File: src/rtl/stonyman_frame_sequencer_pkg.sv
// stonyman_frame_sequencer_pkg: state encoding and size constants shared by the frame sequencer.
package stonyman_frame_sequencer_pkg;
    localparam int STATE_BITS       = 3;
    localparam int DEFAULT_PTR_BITS = 8;
    localparam int STONYMAN_SIZE    = 112;
    typedef enum logic [STATE_BITS-1:0] {
        IDLE, RST_ROW, RST_COL, CAPTURE, WAIT_ADC, INC_COL, INC_ROW, DONE
    } seq_state_t;
endpackage

File: src/rtl/stonyman_pulse_gen.sv
// stonyman_pulse_gen: pin pulse timer, high for P cycles then low for P cycles, P = max(p, 1).
module stonyman_pulse_gen (
    input  logic       clk,
    input  logic       reset,
    input  logic       start,
    input  logic [7:0] p,
    output logic       high,
    output logic       done
);
    logic [8:0] cnt, p_eff, last;
    // high is the level the pin must take in the following cycle, so the caller can register it
    always_comb begin
        p_eff = (p == 8'd0) ? 9'd1 : {1'b0, p};
        last  = {p_eff[7:0], 1'b0} - 9'd1;
        high  = start || (cnt + 9'd1 < p_eff);
        done  = cnt >= last;
    end
    always_ff @(posedge clk) begin
        if (reset || start)
            cnt <= '0;
        else if (!done)
            cnt <= cnt + 9'd1;
    end
endmodule

File: src/rtl/stonyman_frame_sequencer.sv
// stonyman_frame_sequencer: walks the Stonyman row/column pointers and requests one ADC capture per pixel.
// Defining SEQ_TIMEOUT_EN adds the capture-done watchdog and the sticky timeout_err port.
module stonyman_frame_sequencer
    import stonyman_frame_sequencer_pkg::*;
#(
    parameter int PTR_BITS = DEFAULT_PTR_BITS
`ifdef SEQ_TIMEOUT_EN
    , parameter int TIMEOUT_CYCLES = 1024
`endif
) (
    input  logic                clk,
    input  logic                reset,
    input  logic                frame_start,
    input  logic [PTR_BITS-1:0] row_count,
    input  logic [PTR_BITS-1:0] col_count,
    input  logic [7:0]          pulse_counts,
    input  logic                adc_capture_done,
    output logic                adc_capture_start,
    output logic                resv,
    output logic                incv,
    output logic                resp,
    output logic                incp,
    output logic [PTR_BITS-1:0] pixel_row,
    output logic [PTR_BITS-1:0] pixel_col,
    output logic                busy,
    output logic                frame_done
`ifdef SEQ_TIMEOUT_EN
    , output logic              timeout_err
`endif
);
    seq_state_t state, state_n;
    logic [PTR_BITS-1:0] row_last, col_last;
    logic [3:0] pin_sel;
    logic accept, pg_start, pg_high, pg_done, timeout_hit;

    stonyman_pulse_gen u_pulse (
        .clk   (clk),
        .reset (reset),
        .start (pg_start),
        .p     (pulse_counts),
        .high  (pg_high),
        .done  (pg_done)
    );

`ifdef SEQ_TIMEOUT_EN
    localparam int WD_BITS = $clog2(TIMEOUT_CYCLES);
    logic [WD_BITS-1:0] wd;
    // frame_done lands TIMEOUT_CYCLES after the capture request cycle
    assign timeout_hit = state == WAIT_ADC && !adc_capture_done && wd == WD_BITS'(TIMEOUT_CYCLES - 2);
    always_ff @(posedge clk) begin
        if (reset) begin
            wd          <= '0;
            timeout_err <= 1'b0;
        end else begin
            wd          <= (state == WAIT_ADC && state_n == WAIT_ADC) ? wd + WD_BITS'(1) : '0;
            timeout_err <= accept ? 1'b0 : (timeout_err || timeout_hit);
        end
    end
`else
    assign timeout_hit = 1'b0;
`endif

    always_comb begin
        state_n = state;
        case (state)
            IDLE:     if (frame_start) state_n = RST_ROW;
            RST_ROW:  if (pg_done) state_n = RST_COL;
            RST_COL:  if (pg_done) state_n = CAPTURE;
            INC_COL:  if (pg_done) state_n = CAPTURE;
            INC_ROW:  if (pg_done) state_n = RST_COL;
            CAPTURE:  state_n = WAIT_ADC;
            WAIT_ADC: if (adc_capture_done)
                          state_n = (pixel_col != col_last) ? INC_COL :
                                    (pixel_row != row_last) ? INC_ROW : DONE;
                      else if (timeout_hit)
                          state_n = DONE;
            DONE:     state_n = frame_start ? RST_ROW : IDLE;
        endcase
        accept   = frame_start && (state == IDLE || state == DONE);
        pin_sel  = {state_n == INC_COL, state_n == RST_COL, state_n == INC_ROW, state_n == RST_ROW};
        pg_start = |pin_sel && state_n != state;
    end

    always_ff @(posedge clk) begin
        if (reset) begin
            state                    <= IDLE;
            {incp, resp, incv, resv} <= '0;
            adc_capture_start        <= 1'b0;
            busy                     <= 1'b0;
            frame_done               <= 1'b0;
            pixel_row                <= '0;
            pixel_col                <= '0;
            row_last                 <= '0;
            col_last                 <= '0;
        end else begin
            state                    <= state_n;
            {incp, resp, incv, resv} <= pin_sel & {4{pg_high}};
            adc_capture_start        <= state_n == CAPTURE;
            busy                     <= !(state_n == IDLE || state_n == DONE);
            frame_done               <= state_n == DONE;
            if (accept) begin
                row_last  <= (row_count == '0) ? '0 : row_count - PTR_BITS'(1);
                col_last  <= (col_count == '0) ? '0 : col_count - PTR_BITS'(1);
                pixel_row <= '0;
                pixel_col <= '0;
            end else if (state == WAIT_ADC && adc_capture_done) begin
                if (pixel_col != col_last)
                    pixel_col <= pixel_col + PTR_BITS'(1);
                else if (pixel_row != row_last) begin
                    pixel_row <= pixel_row + PTR_BITS'(1);
                    pixel_col <= '0;
                end
            end
        end
    end
endmodule
File: config.mk
export PLATFORM = asap7
export DESIGN_NAME = stonyman_frame_sequencer
export DESIGN_NICKNAME = d
export VERILOG_FILES = /design/src/rtl/stonyman_frame_sequencer_pkg.sv /design/src/rtl/stonyman_pulse_gen.sv /design/src/rtl/stonyman_frame_sequencer.sv
export SDC_FILE = /design/constraint.sdc
export NUM_CORES = 1
export LEC_CHECK = 0
export BUFFER_PORTS_ARGS = -buffer_cell BUFx3_ASAP7_75t_R
export CAP_MARGIN = 20
export CORE_ASPECT_RATIO = 0.6
export CORE_UTILIZATION = 45
export CORNER = WC
export CTS_CLUSTER_DIAMETER = 8
export DETAILED_ROUTE_END_ITERATION = 16
export HOLD_SLACK_MARGIN = 12.0
export PLACE_DENSITY = 0.66
export SLEW_MARGIN = 0
export SYNTH_ARGS = -nofsm -noshare
export SYNTH_HDL_FRONTEND = slang
export SYNTH_SLANG_ARGS = --single-unit
File: constraint.sdc
# times in ps, capacitances in fF
create_clock -name clk -period 740 [get_ports clk]
set_input_delay 0 -clock clk [delete_from_list [all_inputs] [get_ports clk]]
set_output_delay 0 -clock clk [all_outputs]
set_load 2 [all_outputs]
# == Word level (Yosys, flattened, before mapping) ==
# Cells that the tools add are included.
# totals
elab_cells,72
in_bits,28
register_bits,51
# op_classes
muxes,13
addsub,6
order_cmp,2
bitwise_logic,2
reduce_logical,20
eq_ne,16
# ops
cell,n
two-way mux 8 bit,5
zero test 8 bit,3
"== test 3 bit, second input constant",7
one-hot mux 3 bit (6 select lines),1
"adder 8 x 1 -> 8 bit, second input constant",2
!= test 8 bit,2
"subtractor 8 x 1 -> 8 bit, second input constant",2
"== test 3 x 2 -> 1 bit, second input constant",4
two-way mux 3 bit,4
"adder 9 x 1 -> 9 bit, second input constant",1
greater-or-equal comparator 9 bit,1
< comparator 9 bit,1
"subtractor 9 x 1 -> 9 bit, second input constant",1
"== test 3 x 1 -> 1 bit, second input constant",2
zero test 3 bit,2
OR reduction 2 bit,3
AND 4 bit,1
logical OR 1 bit,4
OR reduction 4 bit,1
logical AND 1 bit,3
!= test 3 bit,1
AND reduction 3 bit,1
two-way mux 1 bit,2
two-way mux 2 bit,1
4 further kinds,4

# == Logic depth before layout (Yosys ltp) ==
# Gate-level depths: netlist of run 1.
# depth
word_depth,11
depth_mapped,11

# == Hierarchy ==
# A second synthesis of run 1 with hierarchy kept.
# unflattened
hier_cells,436
area_unflattened_um2,54.310
# by_module_without_submodules
mod,area_each_um2,seq_area_each_um2,cells_each,n_inst
stonyman_frame_sequencer,34.700,12.247,263,1
stonyman_pulse_gen,19.610,2.624,173,1

# == Worst setup path after synthesis of run 1 ==
# Ideal clock, no wire load.
# synth_path
kind,register -> register
from,register u_pulse.cnt[6]
to,register u_pulse.cnt[5]
required_ps,710.0
path_slack_ps,131.9
path_stages_with_launch,12
arrival_time_ps,578.1
setup_ps,30.0
path_buffers,2
period_less_slack_ps,608.1
cell_sequence,DFFHQNx1 BUFx2 XNOR2x2 OR3x1 AO21x1 AO32x1 AO221x1 NAND2x2 AO32x1 OR4x1 BUFx6f AND4x2
# synth_between
elab_chain_cells,7
word_cells_on_any_way,12
# synth_lines
element,line,source
from (decl),stonyman_pulse_gen.sv:10,"logic [8:0] cnt, p_eff, last;"
from (signal assigned),stonyman_pulse_gen.sv:22,cnt <= cnt + 9'd1;
greater-or-equal comparator 9 bit *,stonyman_pulse_gen.sv:16,done = cnt >= last;
two-way mux 3 bit (on tied branches),-,
one-hot mux 3 bit (6 select lines),stonyman_frame_sequencer.sv:65,case (state)
"== test 3 x 1 -> 1 bit, or another cell as far along",stonyman_frame_sequencer.sv:80,"pin_sel = {state_n == INC_COL, state_n == RST_COL, state_n == INC_ROW, state_n == RST_ROW};"
OR reduction 4 bit,stonyman_frame_sequencer.sv:81,pg_start = |pin_sel && state_n != state;
logical AND 1 bit,stonyman_frame_sequencer.sv:81,
logical OR 1 bit,stonyman_pulse_gen.sv:19,if (reset || start)
# Mark *: on every way between the ends. The rest lies on a longest branch, timed or not.
# A chain may end at the register's enable or synchronous reset.

# == Worst setup path after layout of run 1 ==
# layout_path
from,register u_pulse.cnt[7]
to,register u_pulse.cnt[0]
# The elaborated chain is that of the path after synthesis.

==> out/summary.json, run 1 <==
{
  "final_layout": {
    "final_common_cell": "BUFx2_ASAP7_75t_R",
    "layout.cells.most_common_list": "BUFx2_ASAP7_75t_R (64), DFFHQNx1_ASAP7_75t_R (51), BUFx3_ASAP7_75t_R (50)",
    "fillers": 556,
    "layoutNonFillerInstCount": 564,
    "areaGrowthSynthToFinish_pct": 20.7,
    "design.final.nets": 533,
    "drive_above_1_share_pct": 42.7,
    "antenna_cells_inserted": 0
  },
  "placed_design": {
    "dp_hpwl_um": 748,
    "place.gp.congestion": 0.556,
    "buffer_ports.inserted": 50,
    "post-place-cells": 494
  },
  "synthesis": {
    "yosys_most_used_dff": "DFFHQNx1_ASAP7_75t_R",
    "yosys_register_bits": 51,
    "synthesis.nets": 430,
    "ys_async_sr_fraction_pct": 0,
    "synthesis.yosys.warnings": 1,
    "synth_cell_types": 39,
    "mean_post_synth_cell_area_um2": 0.122,
    "syn_inst": 402,
    "ys_seq_area_share_pct": 30.3,
    "syn_area_um2": 49.1
  },
  "clocking": {
    "post-cts-setup-buffers": 0,
    "cts_buffers": 5,
    "tritoncts": "done",
    "clock_sink_count": 51,
    "cts-root-to-sink-buffers": 2,
    "path_clk_slew_ps": 46,
    "cts-root-buf": "BUFx4_ASAP7_75t_R",
    "worstSkewPairLatency_ps": 87,
    "postCtsResizedCells": 0,
    "cts_max_level": 2,
    "cts_hold_buf": 62
  },
  "critical_path": {
    "critical_path_peak_fanout": 9,
    "end_kind": "flop",
    "nature_of_the_critical_path_startpoint": "flop",
    "worst_ep_arrival_time_ps": 703,
    "path_class": "flop to flop",
    "cp.required_ps": 804
  },
  "detailed_routing": {
    "antenna_violating_nets_post_route": 0,
    "detailedRoute.firstPassIterationCount": 4,
    "routed-via-count": 4022,
    "routed_wirelength_mm": 1.01,
    "detail_route.vias_per_cell": 7.13,
    "drt_iter0_drc": 73,
    "drt-wirelength-per-cell_um": 1.79,
    "drcViolationCount": 0
  },
  "floorplan": {
    "initial_standard_cell_utilization_of_the_core_pct": 46.6,
    "die_width_um": 15.5,
    "dieArea_um2": 156,
    "die_h_um": 10.1,
    "core_um2": 105,
    "placement_rows": 29,
    "num_io_pins": 51
  },
  "power_and_ir_drop": {
    "static-leakage-power_nw": 804,
    "power-per-cell-area_nw_per_um2": 2260,
    "ir_worst_vdd_v": 0.000853
  },
  "timing": {
    "report.final.hold_viol_count": 0,
    "slew_headroom_pct": 30.7,
    "final.period_utilization_pct": 86.3,
    "achievable-frequency_ghz": 1.57,
    "fin_setup_tns_ps": 0,
    "timing_max_transition_violations_final": 0,
    "post-route-min-period_ps": 639,
    "unrepaired_setup_endpoints_after_global_routing": "no",
    "tightest_slew_ps": 222,
    "finalSetupViolCount": 0,
    "worst_skew_ps": 7.05
  },
  "outcome": {
    "status": "finished clean"
  },
  "global_route": {
    "overflow": 0,
    "grt_first_pass_wirelength_mm": 1.65,
    "grt.total_usage_pct": 8.02,
    "grt_pass1_vias": 3664,
    "grt_start_max_net_pins": 17
  },
  "min_path": {
    "hold_path_class": "input port to flop"
  },
  "job": {
    "drv_cap": 0
  }
}
## worst paths after layout
kind                                from                     endpoint  slack (ps)  cells after the start
max          u_pulse.cnt[7]$_SDFFE_PP0N_  u_pulse.cnt[0]$_SDFFE_PP0N_         101                      8
min reg2reg     row_last[4]$_SDFFE_PP0P_     row_last[4]$_SDFFE_PP0P_          80                      1
max reg2reg  u_pulse.cnt[7]$_SDFFE_PP0N_  u_pulse.cnt[0]$_SDFFE_PP0N_         101                      8
min                          frame_start     row_last[6]$_SDFFE_PP0P_          17                      4
## Yosys cell counts (11+ instances only)
| library cell | number | area, um^2 |
|---|---|---|
| OR3x1_ASAP7_75t_R | 39 | 3.41 |
| XNOR2x2_ASAP7_75t_R | 25 | 4.01 |
| OAI21x1_ASAP7_75t_R | 20 | 2.33 |
| BUFx2_ASAP7_75t_R | 15 | 1.09 |
| NAND2x1_ASAP7_75t_R | 25 | 2.19 |
| INVx1_ASAP7_75t_R | 48 | 2.10 |
| AND2x2_ASAP7_75t_R | 13 | 1.14 |
| OA21x2_ASAP7_75t_R | 16 | 1.63 |
| AND3x1_ASAP7_75t_R | 24 | 2.10 |
| AO21x1_ASAP7_75t_R | 25 | 2.19 |
| NOR2x1_ASAP7_75t_R | 11 | 0.962 |
| DFFHQNx1_ASAP7_75t_R | 51 | 14.9 |
## cell type report
class                      count  area [um^2]  area share [%]
sequential                    51         14.9            25.1
timing repair buffer         114         9.04            15.3
tap                           58         1.69            2.86
inverter                      49         2.16            3.64
clock inverter                 2        0.175           0.295
clock buffer                   6        0.714            1.21
multi-input combinational    284         30.6            51.6
## per-layer routing
layer	track usage, %	routed length [um]	vias up	share of wire [%]
M1	-	-	1607	-
M2	20.7	454	2125	45
M3	13.7	416	249	41
M4	2.71	101	39	10
M5	2.04	35	2	3.5
M6	0	0	0	0
M7	0	0	-	0
## metrics by stage
stage | hold WS (ps) | power [W] | utilization, % | instance area, um^2 | setup WS [ps]
floorplan | -7.00 | 0.0000897 | - | 49.1 | 132
global placement | 23.9 | 0.0000949 | 51.1 | 53.8 | 117
detailed placement | 24.2 | 0.0000950 | 51.1 | 53.8 | 113
CTS | 12.8 | 0.000134 | 56.3 | 59.2 | 102
global route | 14.2 | 0.000138 | 56.3 | 59.2 | 76.7
finish | 16.7 | 0.000134 | 56.3 | 59.2 | 101
## report_power, final
group           total, W  switching [W]  internal [W]
logic          0.0000288      0.0000127     0.0000154
registers      0.0000686     0.00000201     0.0000664
clock network  0.0000368      0.0000215     0.0000152
total           0.000134      0.0000362     0.0000971
## worst max-delay path: stages (launching register included)
cell	delay [ps]
DFFHQNx1_ASAP7_75t_R	126
INVx1_ASAP7_75t_R	56
OR3x1_ASAP7_75t_R	55
AO32x1_ASAP7_75t_R	59
AO221x1_ASAP7_75t_R	73
NAND2x2_ASAP7_75t_R	45
AO32x1_ASAP7_75t_R	59
OR4x1_ASAP7_75t_R	71
AND4x2_ASAP7_75t_R	69
## flip-flops by register name (all words and copies together), names as in the netlist, 3 cells and up
signal,cells
row_last,8
state,3
pixel_row,8
col_last,8
pixel_col,8
u_pulse.cnt,9
## cell families after synthesis
family	synth area share, %
and+or+nand+nor	29.3
AOI/OAI and AO/OA	21.9
buffers and inverters	7.34
DFF	30.3
xor gates and xnor gates	9.81
adders and majority gates	1.34
Power figures use the tool's default switching activity.
==> run 2: changes to the inputs <==
--- a/config.mk
+++ b/config.mk
@@ -14,6 +14,7 @@
 export DETAILED_ROUTE_END_ITERATION = 16
 export HOLD_SLACK_MARGIN = 12.0
 export PLACE_DENSITY = 0.66
+export RECOVER_POWER = 100
 export SLEW_MARGIN = 0
 export SYNTH_ARGS = -nofsm -noshare
 export SYNTH_HDL_FRONTEND = slang
==> constraint.sdc (replaced) <==
# times in ps, capacitances in fF
create_clock -name clk -period 820 [get_ports clk]
set_input_delay 0 -clock clk [delete_from_list [all_inputs] [get_ports clk]]
set_output_delay 0 -clock clk [all_outputs]
set_load 2 [all_outputs]
==> out/summary.json, run 2 (same netlist as run 1, synthesis figures left out) <==
{
  "outcome": {
    "status": {"value": "finished clean", "change": "unchanged"}
  },
  "placed_design": {
    "post_dp_cell_area": {"value": 53.7, "unit": "um^2", "change": "was 53.8 um^2"},
    "preCtsSetupSlack": {"value": 142, "unit": "ps", "change": "was 113 ps"},
    "post-place-cells": {"value": 492, "change": "was 494"},
    "place.gp.congestion": {"value": 0.550, "change": "was 0.556"},
    "buffer_ports.inserted": {"value": 50, "change": "unchanged"},
    "dp_hpwl": {"value": 741, "unit": "um", "change": "was 748 um"}
  },
  "detailed_routing": {
    "routed_wirelength": {"value": 991, "unit": "um", "change": "was 1.01 mm"},
    "drt-wirelength-per-cell": {"value": 1.77, "unit": "um", "change": "was 1.79 um"},
    "drcViolationCount": {"value": 0, "change": "unchanged"},
    "drt_iter0_drc": {"value": 84, "change": "was 73"},
    "antenna_violating_nets_post_route": {"value": 0, "change": "unchanged"},
    "routed-via-count": {"value": 3914, "change": "was 4022"},
    "detailedRoute.firstPassIterationCount": {"value": 4, "change": "unchanged"},
    "detail_route.vias_per_cell": {"value": 6.99, "change": "was 7.13"},
    "wirelength_m2": {"value": 456, "unit": "um", "change": "was 454 um"},
    "m4WireLength": {"value": 99, "unit": "um", "change": "was 101 um"},
    "dr_wl_m3": {"value": 404, "unit": "um", "change": "was 416 um"}
  },
  "clocking": {
    "path_clk_slew": {"value": 44, "unit": "ps", "change": "was 46 ps"},
    "cts_hold_buf": {"value": 60, "change": "was 62"},
    "postCtsResizedCells": {"value": 0, "change": "unchanged"},
    "post-cts-setup-buffers": {"value": 0, "change": "unchanged"},
    "clock_sink_count": {"value": 51, "change": "unchanged"},
    "cts-root-to-sink-buffers": {"value": 2, "change": "unchanged"},
    "cts-root-buf": {"value": "BUFx4_ASAP7_75t_R", "change": "unchanged"},
    "cts_max_level": {"value": 2, "change": "unchanged"},
    "worstSkewPairLatency": {"value": 86, "unit": "ps", "change": "was 87 ps"},
    "cts_buffers": {"value": 5, "change": "unchanged"},
    "tritoncts": {"value": "done", "change": "unchanged"}
  },
  "timing": {
    "report.final.hold_viol_count": {"value": 0, "change": "unchanged"},
    "unrepaired_setup_endpoints_after_global_routing": {"value": "no", "change": "unchanged"},
    "fin_setup_tns": {"value": 0, "unit": "ps", "change": "unchanged"},
    "final.period_utilization": {"value": 85.7, "unit": "%", "change": "was 86.3%"},
    "worst_skew": {"value": 6.70, "unit": "ps", "change": "was 7.05 ps"},
    "finalSetupViolCount": {"value": 0, "change": "unchanged"},
    "achievable-frequency": {"value": 1.42, "unit": "GHz", "change": "was 1.57 GHz"},
    "slew_headroom": {"value": 29.9, "unit": "%", "change": "was 30.7%"},
    "tightest_slew": {"value": 224, "unit": "ps", "change": "was 222 ps"},
    "timing_max_transition_violations_final": {"value": 0, "change": "unchanged"},
    "layout_setup_ws": {"value": 117, "unit": "ps", "change": "was 101 ps"},
    "post-route-min-period": {"value": 703, "unit": "ps", "change": "was 639 ps"}
  },
  "final_layout": {
    "drive_above_1_share": {"value": 41.8, "unit": "%", "change": "was 42.7%"},
    "final_common_cell": {"value": "BUFx2_ASAP7_75t_R", "change": "unchanged"},
    "layout.cells.most_common_list": {"value": "BUFx2_ASAP7_75t_R (83), DFFHQNx1_ASAP7_75t_R (51), INVx1_ASAP7_75t_R (49)", "change": "was BUFx2_ASAP7_75t_R (64), DFFHQNx1_ASAP7_75t_R (51), BUFx3_ASAP7_75t_R (50)"},
    "design.final.nets": {"value": 529, "change": "was 533"},
    "antenna_cells_inserted": {"value": 0, "change": "unchanged"},
    "areaGrowthSynthToFinish": {"value": 19.3, "unit": "%", "change": "was 20.7%"},
    "biggest_register": {"value": "u_pulse.cnt", "change": "unchanged"},
    "post-route-cell-area": {"value": 58.6, "unit": "um^2", "change": "was 59.2 um^2"},
    "layoutNonFillerInstCount": {"value": 560, "change": "was 564"},
    "postLayoutCoreUtil": {"value": 55.6, "unit": "%", "change": "was 56.3%"},
    "largest_reg_flops": {"value": 9, "change": "unchanged"}
  },
  "critical_path": {
    "ff2ff_setup_slack": {"value": 117, "unit": "ps", "change": "was 101 ps"},
    "source_of_the_worst_register_to_register_timing_path": {"value": "u_pulse.cnt[6]$_SDFFE_PP0N_", "change": "was u_pulse.cnt[7]$_SDFFE_PP0N_"},
    "path_class": {"value": "flop to flop", "change": "unchanged"},
    "nature_of_the_critical_path_startpoint": {"value": "flop", "change": "unchanged"},
    "end_kind": {"value": "flop", "change": "unchanged"},
    "critical_path_peak_fanout": {"value": 10, "change": "was 9"},
    "cp.required": {"value": 884, "unit": "ps", "change": "was 804 ps"},
    "worstSetupStartpoint": {"value": "u_pulse.cnt[6]$_SDFFE_PP0N_", "change": "was u_pulse.cnt[7]$_SDFFE_PP0N_"},
    "rr_endpoint": {"value": "u_pulse.cnt[1]$_SDFFE_PP0N_", "change": "was u_pulse.cnt[0]$_SDFFE_PP0N_"},
    "worst_ep_arrival_time": {"value": 767, "unit": "ps", "change": "was 703 ps"},
    "setup.worst_path.end": {"value": "u_pulse.cnt[1]$_SDFFE_PP0N_", "change": "was u_pulse.cnt[0]$_SDFFE_PP0N_"},
    "rr_worst_depth": {"value": 9, "change": "was 8"}
  },
  "floorplan": {
    "die_h": {"value": 10.1, "unit": "um", "change": "unchanged"},
    "initial_standard_cell_utilization_of_the_core": {"value": 46.6, "unit": "%", "change": "unchanged"},
    "num_io_pins": {"value": 51, "change": "unchanged"},
    "die_width": {"value": 15.5, "unit": "um", "change": "unchanged"},
    "core": {"value": 105, "unit": "um^2", "change": "unchanged"},
    "placement_rows": {"value": 29, "change": "unchanged"},
    "dieArea": {"value": 156, "unit": "um^2", "change": "unchanged"}
  },
  "global_route": {
    "grt_start_max_net_pins": {"value": 16, "change": "was 17"},
    "grt_pass1_vias": {"value": 3586, "change": "was 3664"},
    "grt_first_pass_wirelength": {"value": 1.61, "unit": "mm", "change": "was 1.65 mm"},
    "overflow": {"value": 0, "change": "unchanged"},
    "grt.total_usage": {"value": 7.81, "unit": "%", "change": "was 8.02%"}
  },
  "min_path": {
    "hold_path_class": {"value": "input port to flop", "change": "unchanged"}
  },
  "power_and_ir_drop": {
    "static-leakage-power": {"value": 771, "unit": "nW", "change": "was 804 nW"},
    "power-per-cell-area": {"value": 2060, "unit": "nW/um^2", "change": "was 2260 nW/um^2"},
    "ir_worst_vdd": {"value": 0.000773, "unit": "V", "change": "was 0.000853 V"}
  },
  "job": {
    "drv_cap": {"value": 0, "change": "unchanged"}
  }
}
-- run 2: critical path: stages, from the launching register on --
cell and delay, ps:
DFFHQNx1_ASAP7_75t_R 133, XNOR2x2_ASAP7_75t_R 82, OR3x1_ASAP7_75t_R 47, AO21x1_ASAP7_75t_R 31
AO32x1_ASAP7_75t_R 50, AO221x1_ASAP7_75t_R 68, NAND2x1_ASAP7_75t_R 58, AO32x1_ASAP7_75t_R 67
OR4x1_ASAP7_75t_R 73, AND4x2_ASAP7_75t_R 69
-- run 2: worst min-delay path by stage --
stage            startpoint                        to  depth (start not counted)
6_report        frame_start  col_last[6]$_SDFFE_PP0P_                          4
3_5_place_dp   row_count[0]  row_last[0]$_SDFFE_PP0P_                          2
5_1_grt         frame_start  row_last[6]$_SDFFE_PP0P_                          4
4_1_cts         frame_start  col_last[6]$_SDFFE_PP0P_                          4
3_3_place_gp   row_count[0]  row_last[0]$_SDFFE_PP0P_                          2
2_1_floorplan         reset  col_last[6]$_SDFFE_PP0P_                          1
-- run 2: where the power goes --
group	internal [W]	switching [W]	total [W]	leakage [nW]
registers	0.0000600	0.00000181	0.0000619	133
clock network	0.0000148	0.0000184	0.0000332	15.4
logic	0.0000137	0.0000113	0.0000257	623
total	0.0000885	0.0000315	0.000121	771
-- run 2: per-layer routing --
metal  GRT usage, %  up-vias  share of wire, %
M1                -     1599                 -
M2             20.0     2053                46
M3             13.5      229                41
M4             2.81       33                10
M5             1.79        0               3.1
M6                0        0                 0
M7                0        -                 0
-- run 2: per-stage QoR --
stage               hold slack, ps  power [W]
CTS                           13.0   0.000121
floorplan                    -7.00  0.0000810
detailed placement            23.9  0.0000858
finish                        14.0   0.000121
global route                  14.7   0.000124
global placement              23.8  0.0000857
-- run 2: cell type report --
type	instances	area (um^2)
fill	570	46.7
multi-input combinational	284	30.5
sequential	51	14.9
timing repair buffer	110	8.41
inverter	49	2.14
tap	58	1.69
clock buffer	7	0.831
clock inverter	1	0.0729
==> run 3: changes to the inputs <==
--- a/config.mk
+++ b/config.mk
@@ -7,7 +7,6 @@
 export LEC_CHECK = 0
 export BUFFER_PORTS_ARGS = -buffer_cell BUFx3_ASAP7_75t_R
 export CAP_MARGIN = 20
-export CORE_ASPECT_RATIO = 0.6
 export CORE_UTILIZATION = 45
 export CORNER = WC
 export CTS_CLUSTER_DIAMETER = 8
==> out/summary.json, run 3 (same netlist as run 1, synthesis figures left out) <==
{
  "outcome": {
    "status": {"value": "finished clean", "change": "unchanged"}
  },
  "floorplan": {
    "die_h": {"value": 12.4, "unit": "um", "change": "was 10.1 um"},
    "num_io_pins": {"value": 51, "change": "unchanged"},
    "dieArea": {"value": 155, "unit": "um^2", "change": "was 156 um^2"},
    "placement_rows": {"value": 38, "change": "was 29"},
    "die_width": {"value": 12.4, "unit": "um", "change": "was 15.5 um"},
    "initial_standard_cell_utilization_of_the_core": {"value": 46.1, "unit": "%", "change": "was 46.6%"},
    "core": {"value": 106, "unit": "um^2", "change": "was 105 um^2"}
  },
  "clocking": {
    "cts-root-to-sink-buffers": {"value": 2, "change": "unchanged"},
    "tritoncts": {"value": "done", "change": "unchanged"},
    "cts_buffers": {"value": 5, "change": "unchanged"},
    "clock_sink_count": {"value": 51, "change": "unchanged"},
    "post-cts-setup-buffers": {"value": 0, "change": "unchanged"},
    "cts-root-buf": {"value": "BUFx2_ASAP7_75t_R", "change": "was BUFx4_ASAP7_75t_R"},
    "cts_max_level": {"value": 2, "change": "unchanged"},
    "worstSkewPairLatency": {"value": 86, "unit": "ps", "change": "about the same"},
    "path_clk_slew": {"value": 70, "unit": "ps", "change": "was 44 ps"}
  },
  "detailed_routing": {
    "detail_route.vias_per_cell": {"value": 6.40, "change": "was 6.99"},
    "drcViolationCount": {"value": 0, "change": "unchanged"},
    "routed-via-count": {"value": 3765, "change": "was 3914"},
    "drt_iter0_drc": {"value": 44, "change": "was 84"},
    "dr_wl_m3": {"value": 472, "unit": "um", "change": "was 404 um"},
    "drt-wirelength-per-cell": {"value": 1.56, "unit": "um", "change": "was 1.77 um"},
    "routed_wirelength": {"value": 915, "unit": "um", "change": "was 991 um"},
    "m4WireLength": {"value": 67, "unit": "um", "change": "was 99 um"},
    "wirelength_m2": {"value": 352, "unit": "um", "change": "was 456 um"},
    "detailedRoute.firstPassIterationCount": {"value": 3, "change": "was 4"},
    "antenna_violating_nets_post_route": {"value": 0, "change": "unchanged"}
  },
  "final_layout": {
    "fillers": {"value": 573, "change": "was 570"},
    "layoutNonFillerInstCount": {"value": 588, "change": "was 560"},
    "postLayoutCoreUtil": {"value": 56.4, "unit": "%", "change": "was 55.6%"},
    "design.final.nets": {"value": 539, "change": "was 529"},
    "drive_above_1_share": {"value": 43.0, "unit": "%", "change": "was 41.8%"},
    "largest_reg_flops": {"value": 9, "change": "unchanged"},
    "post-route-cell-area": {"value": 60.0, "unit": "um^2", "change": "was 58.6 um^2"},
    "layout.cells.most_common_list": {"value": "BUFx2_ASAP7_75t_R (99), DFFHQNx1_ASAP7_75t_R (51), INVx1_ASAP7_75t_R (49)", "change": "was BUFx2_ASAP7_75t_R (83), DFFHQNx1_ASAP7_75t_R (51), INVx1_ASAP7_75t_R (49)"},
    "final_common_cell": {"value": "BUFx2_ASAP7_75t_R", "change": "unchanged"},
    "biggest_register": {"value": "u_pulse.cnt", "change": "unchanged"},
    "areaGrowthSynthToFinish": {"value": 22.3, "unit": "%", "change": "was 19.3%"},
    "antenna_cells_inserted": {"value": 0, "change": "unchanged"}
  },
  "critical_path": {
    "path_class": {"value": "flop to flop", "change": "unchanged"},
    "nature_of_the_critical_path_startpoint": {"value": "flop", "change": "unchanged"},
    "critical_path_peak_fanout": {"value": 10, "change": "unchanged"},
    "cp.required": {"value": 891, "unit": "ps", "change": "was 884 ps"},
    "end_kind": {"value": "flop", "change": "unchanged"},
    "worst_ep_arrival_time": {"value": 765, "unit": "ps", "change": "was 767 ps"}
  },
  "placed_design": {
    "dp_hpwl": {"value": 686, "unit": "um", "change": "was 741 um"},
    "place.gp.congestion": {"value": 0.540, "change": "was 0.550"},
    "post_dp_cell_area": {"value": 54.2, "unit": "um^2", "change": "was 53.7 um^2"},
    "post-place-cells": {"value": 510, "change": "was 492"},
    "buffer_ports.inserted": {"value": 50, "change": "unchanged"}
  },
  "job": {
    "drv_cap": {"value": 0, "change": "unchanged"}
  },
  "timing": {
    "achievable-frequency": {"value": 1.44, "unit": "GHz", "change": "was 1.42 GHz"},
    "unrepaired_setup_endpoints_after_global_routing": {"value": "no", "change": "unchanged"},
    "hold-worst-slack": {"value": 18.0, "unit": "ps", "change": "was 14.0 ps"},
    "final.period_utilization": {"value": 84.6, "unit": "%", "change": "was 85.7%"},
    "tightest_slew": {"value": 205, "unit": "ps", "change": "was 224 ps"},
    "post-route-min-period": {"value": 694, "unit": "ps", "change": "was 703 ps"},
    "report.final.hold_viol_count": {"value": 0, "change": "unchanged"},
    "worst_skew": {"value": 10.5, "unit": "ps", "change": "was 6.70 ps"},
    "slew_headroom": {"value": 35.8, "unit": "%", "change": "was 29.9%"},
    "finalSetupViolCount": {"value": 0, "change": "unchanged"},
    "fin_setup_tns": {"value": 0, "unit": "ps", "change": "unchanged"},
    "timing_max_transition_violations_final": {"value": 0, "change": "unchanged"}
  },
  "min_path": {
    "hold_path_class": {"value": "input port to flop", "change": "unchanged"}
  },
  "global_route": {
    "grt_pass1_vias": {"value": 3631, "change": "was 3586"},
    "grt_first_pass_wirelength": {"value": 1.56, "unit": "mm", "change": "was 1.61 mm"},
    "overflow": {"value": 0, "change": "unchanged"},
    "grt.total_usage": {"value": 7.52, "unit": "%", "change": "was 7.81%"},
    "grt_start_max_net_pins": {"value": 16, "change": "unchanged"}
  },
  "power_and_ir_drop": {
    "power-per-cell-area": {"value": 2090, "unit": "nW/um^2", "change": "was 2060 nW/um^2"},
    "static-leakage-power": {"value": 789, "unit": "nW", "change": "was 771 nW"},
    "ir_worst_vdd": {"value": 0.00105, "unit": "V", "change": "was 0.000773 V"}
  }
}
## run 3: report_power, final
part / internal [W] / leakage (nW) / switching [W]
sequential: 0.0000601 / 133 / 0.00000180
clock: 0.0000194 / 19.8 / 0.0000178
combinational: 0.0000143 / 636 / 0.0000112
## run 3: path summary, 6_finish.rpt
kind,to,slack [ps],cells after the start,start
worst min register to register,row_last[3]$_SDFFE_PP0P_,78,1,row_last[3]$_SDFFE_PP0P_
worst max register to register,u_pulse.cnt[6]$_SDFFE_PP0N_,126,9,u_pulse.cnt[6]$_SDFFE_PP0N_
worst min-delay path,row_last[0]$_SDFFE_PP0P_,18,6,row_count[0]
worst max-delay path,u_pulse.cnt[6]$_SDFFE_PP0N_,126,9,u_pulse.cnt[6]$_SDFFE_PP0N_
## run 3: what timing repair did
action | CTS | global route
hold endpoints to repair | 28 | 0
setup endpoints to repair | 0 | 0
hold buffers | 70 | 0
resized for setup | 0 | 0
## run 3: per-layer routing
layer	track usage (%)	share of wire (%)	vias to the layer above
M7	0	0	-
M6	0	0	0
M5	1.69	2.4	0
M4	2.53	7.3	23
M3	16.3	52	141
M2	15.9	38	1982
M1	-	-	1619
## run 3: critical path, stage by stage, from the launching register on
cell	delay [ps]
DFFHQNx1_ASAP7_75t_R	141
XNOR2x2_ASAP7_75t_R	82
OR3x1_ASAP7_75t_R	48
AO21x1_ASAP7_75t_R	32
AO32x1_ASAP7_75t_R	49
AO221x1_ASAP7_75t_R	68
NAND2x1_ASAP7_75t_R	57
AO32x1_ASAP7_75t_R	64
OR4x1_ASAP7_75t_R	69
AND4x2_ASAP7_75t_R	68
## run 3: cell type report
cell class              count  area [um^2]  area share (%)
multi-input cells         284         30.5            50.9
flip-flops and latches     51         14.9            24.8
well taps                  76         2.22            3.69
inverters                  49         2.14            3.57
clock buffers               8         1.08            1.80
repair buffers            120         9.14            15.2
## run 3: metrics by stage
step | setup slack, ps | power (W)
final | 126 | 0.000125
after global routing | 102 | 0.000129
after CTS | 141 | 0.000126
after detailed placement | 146 | 0.0000856
after global placement | 155 | 0.0000855
after floorplan | 212 | 0.0000810
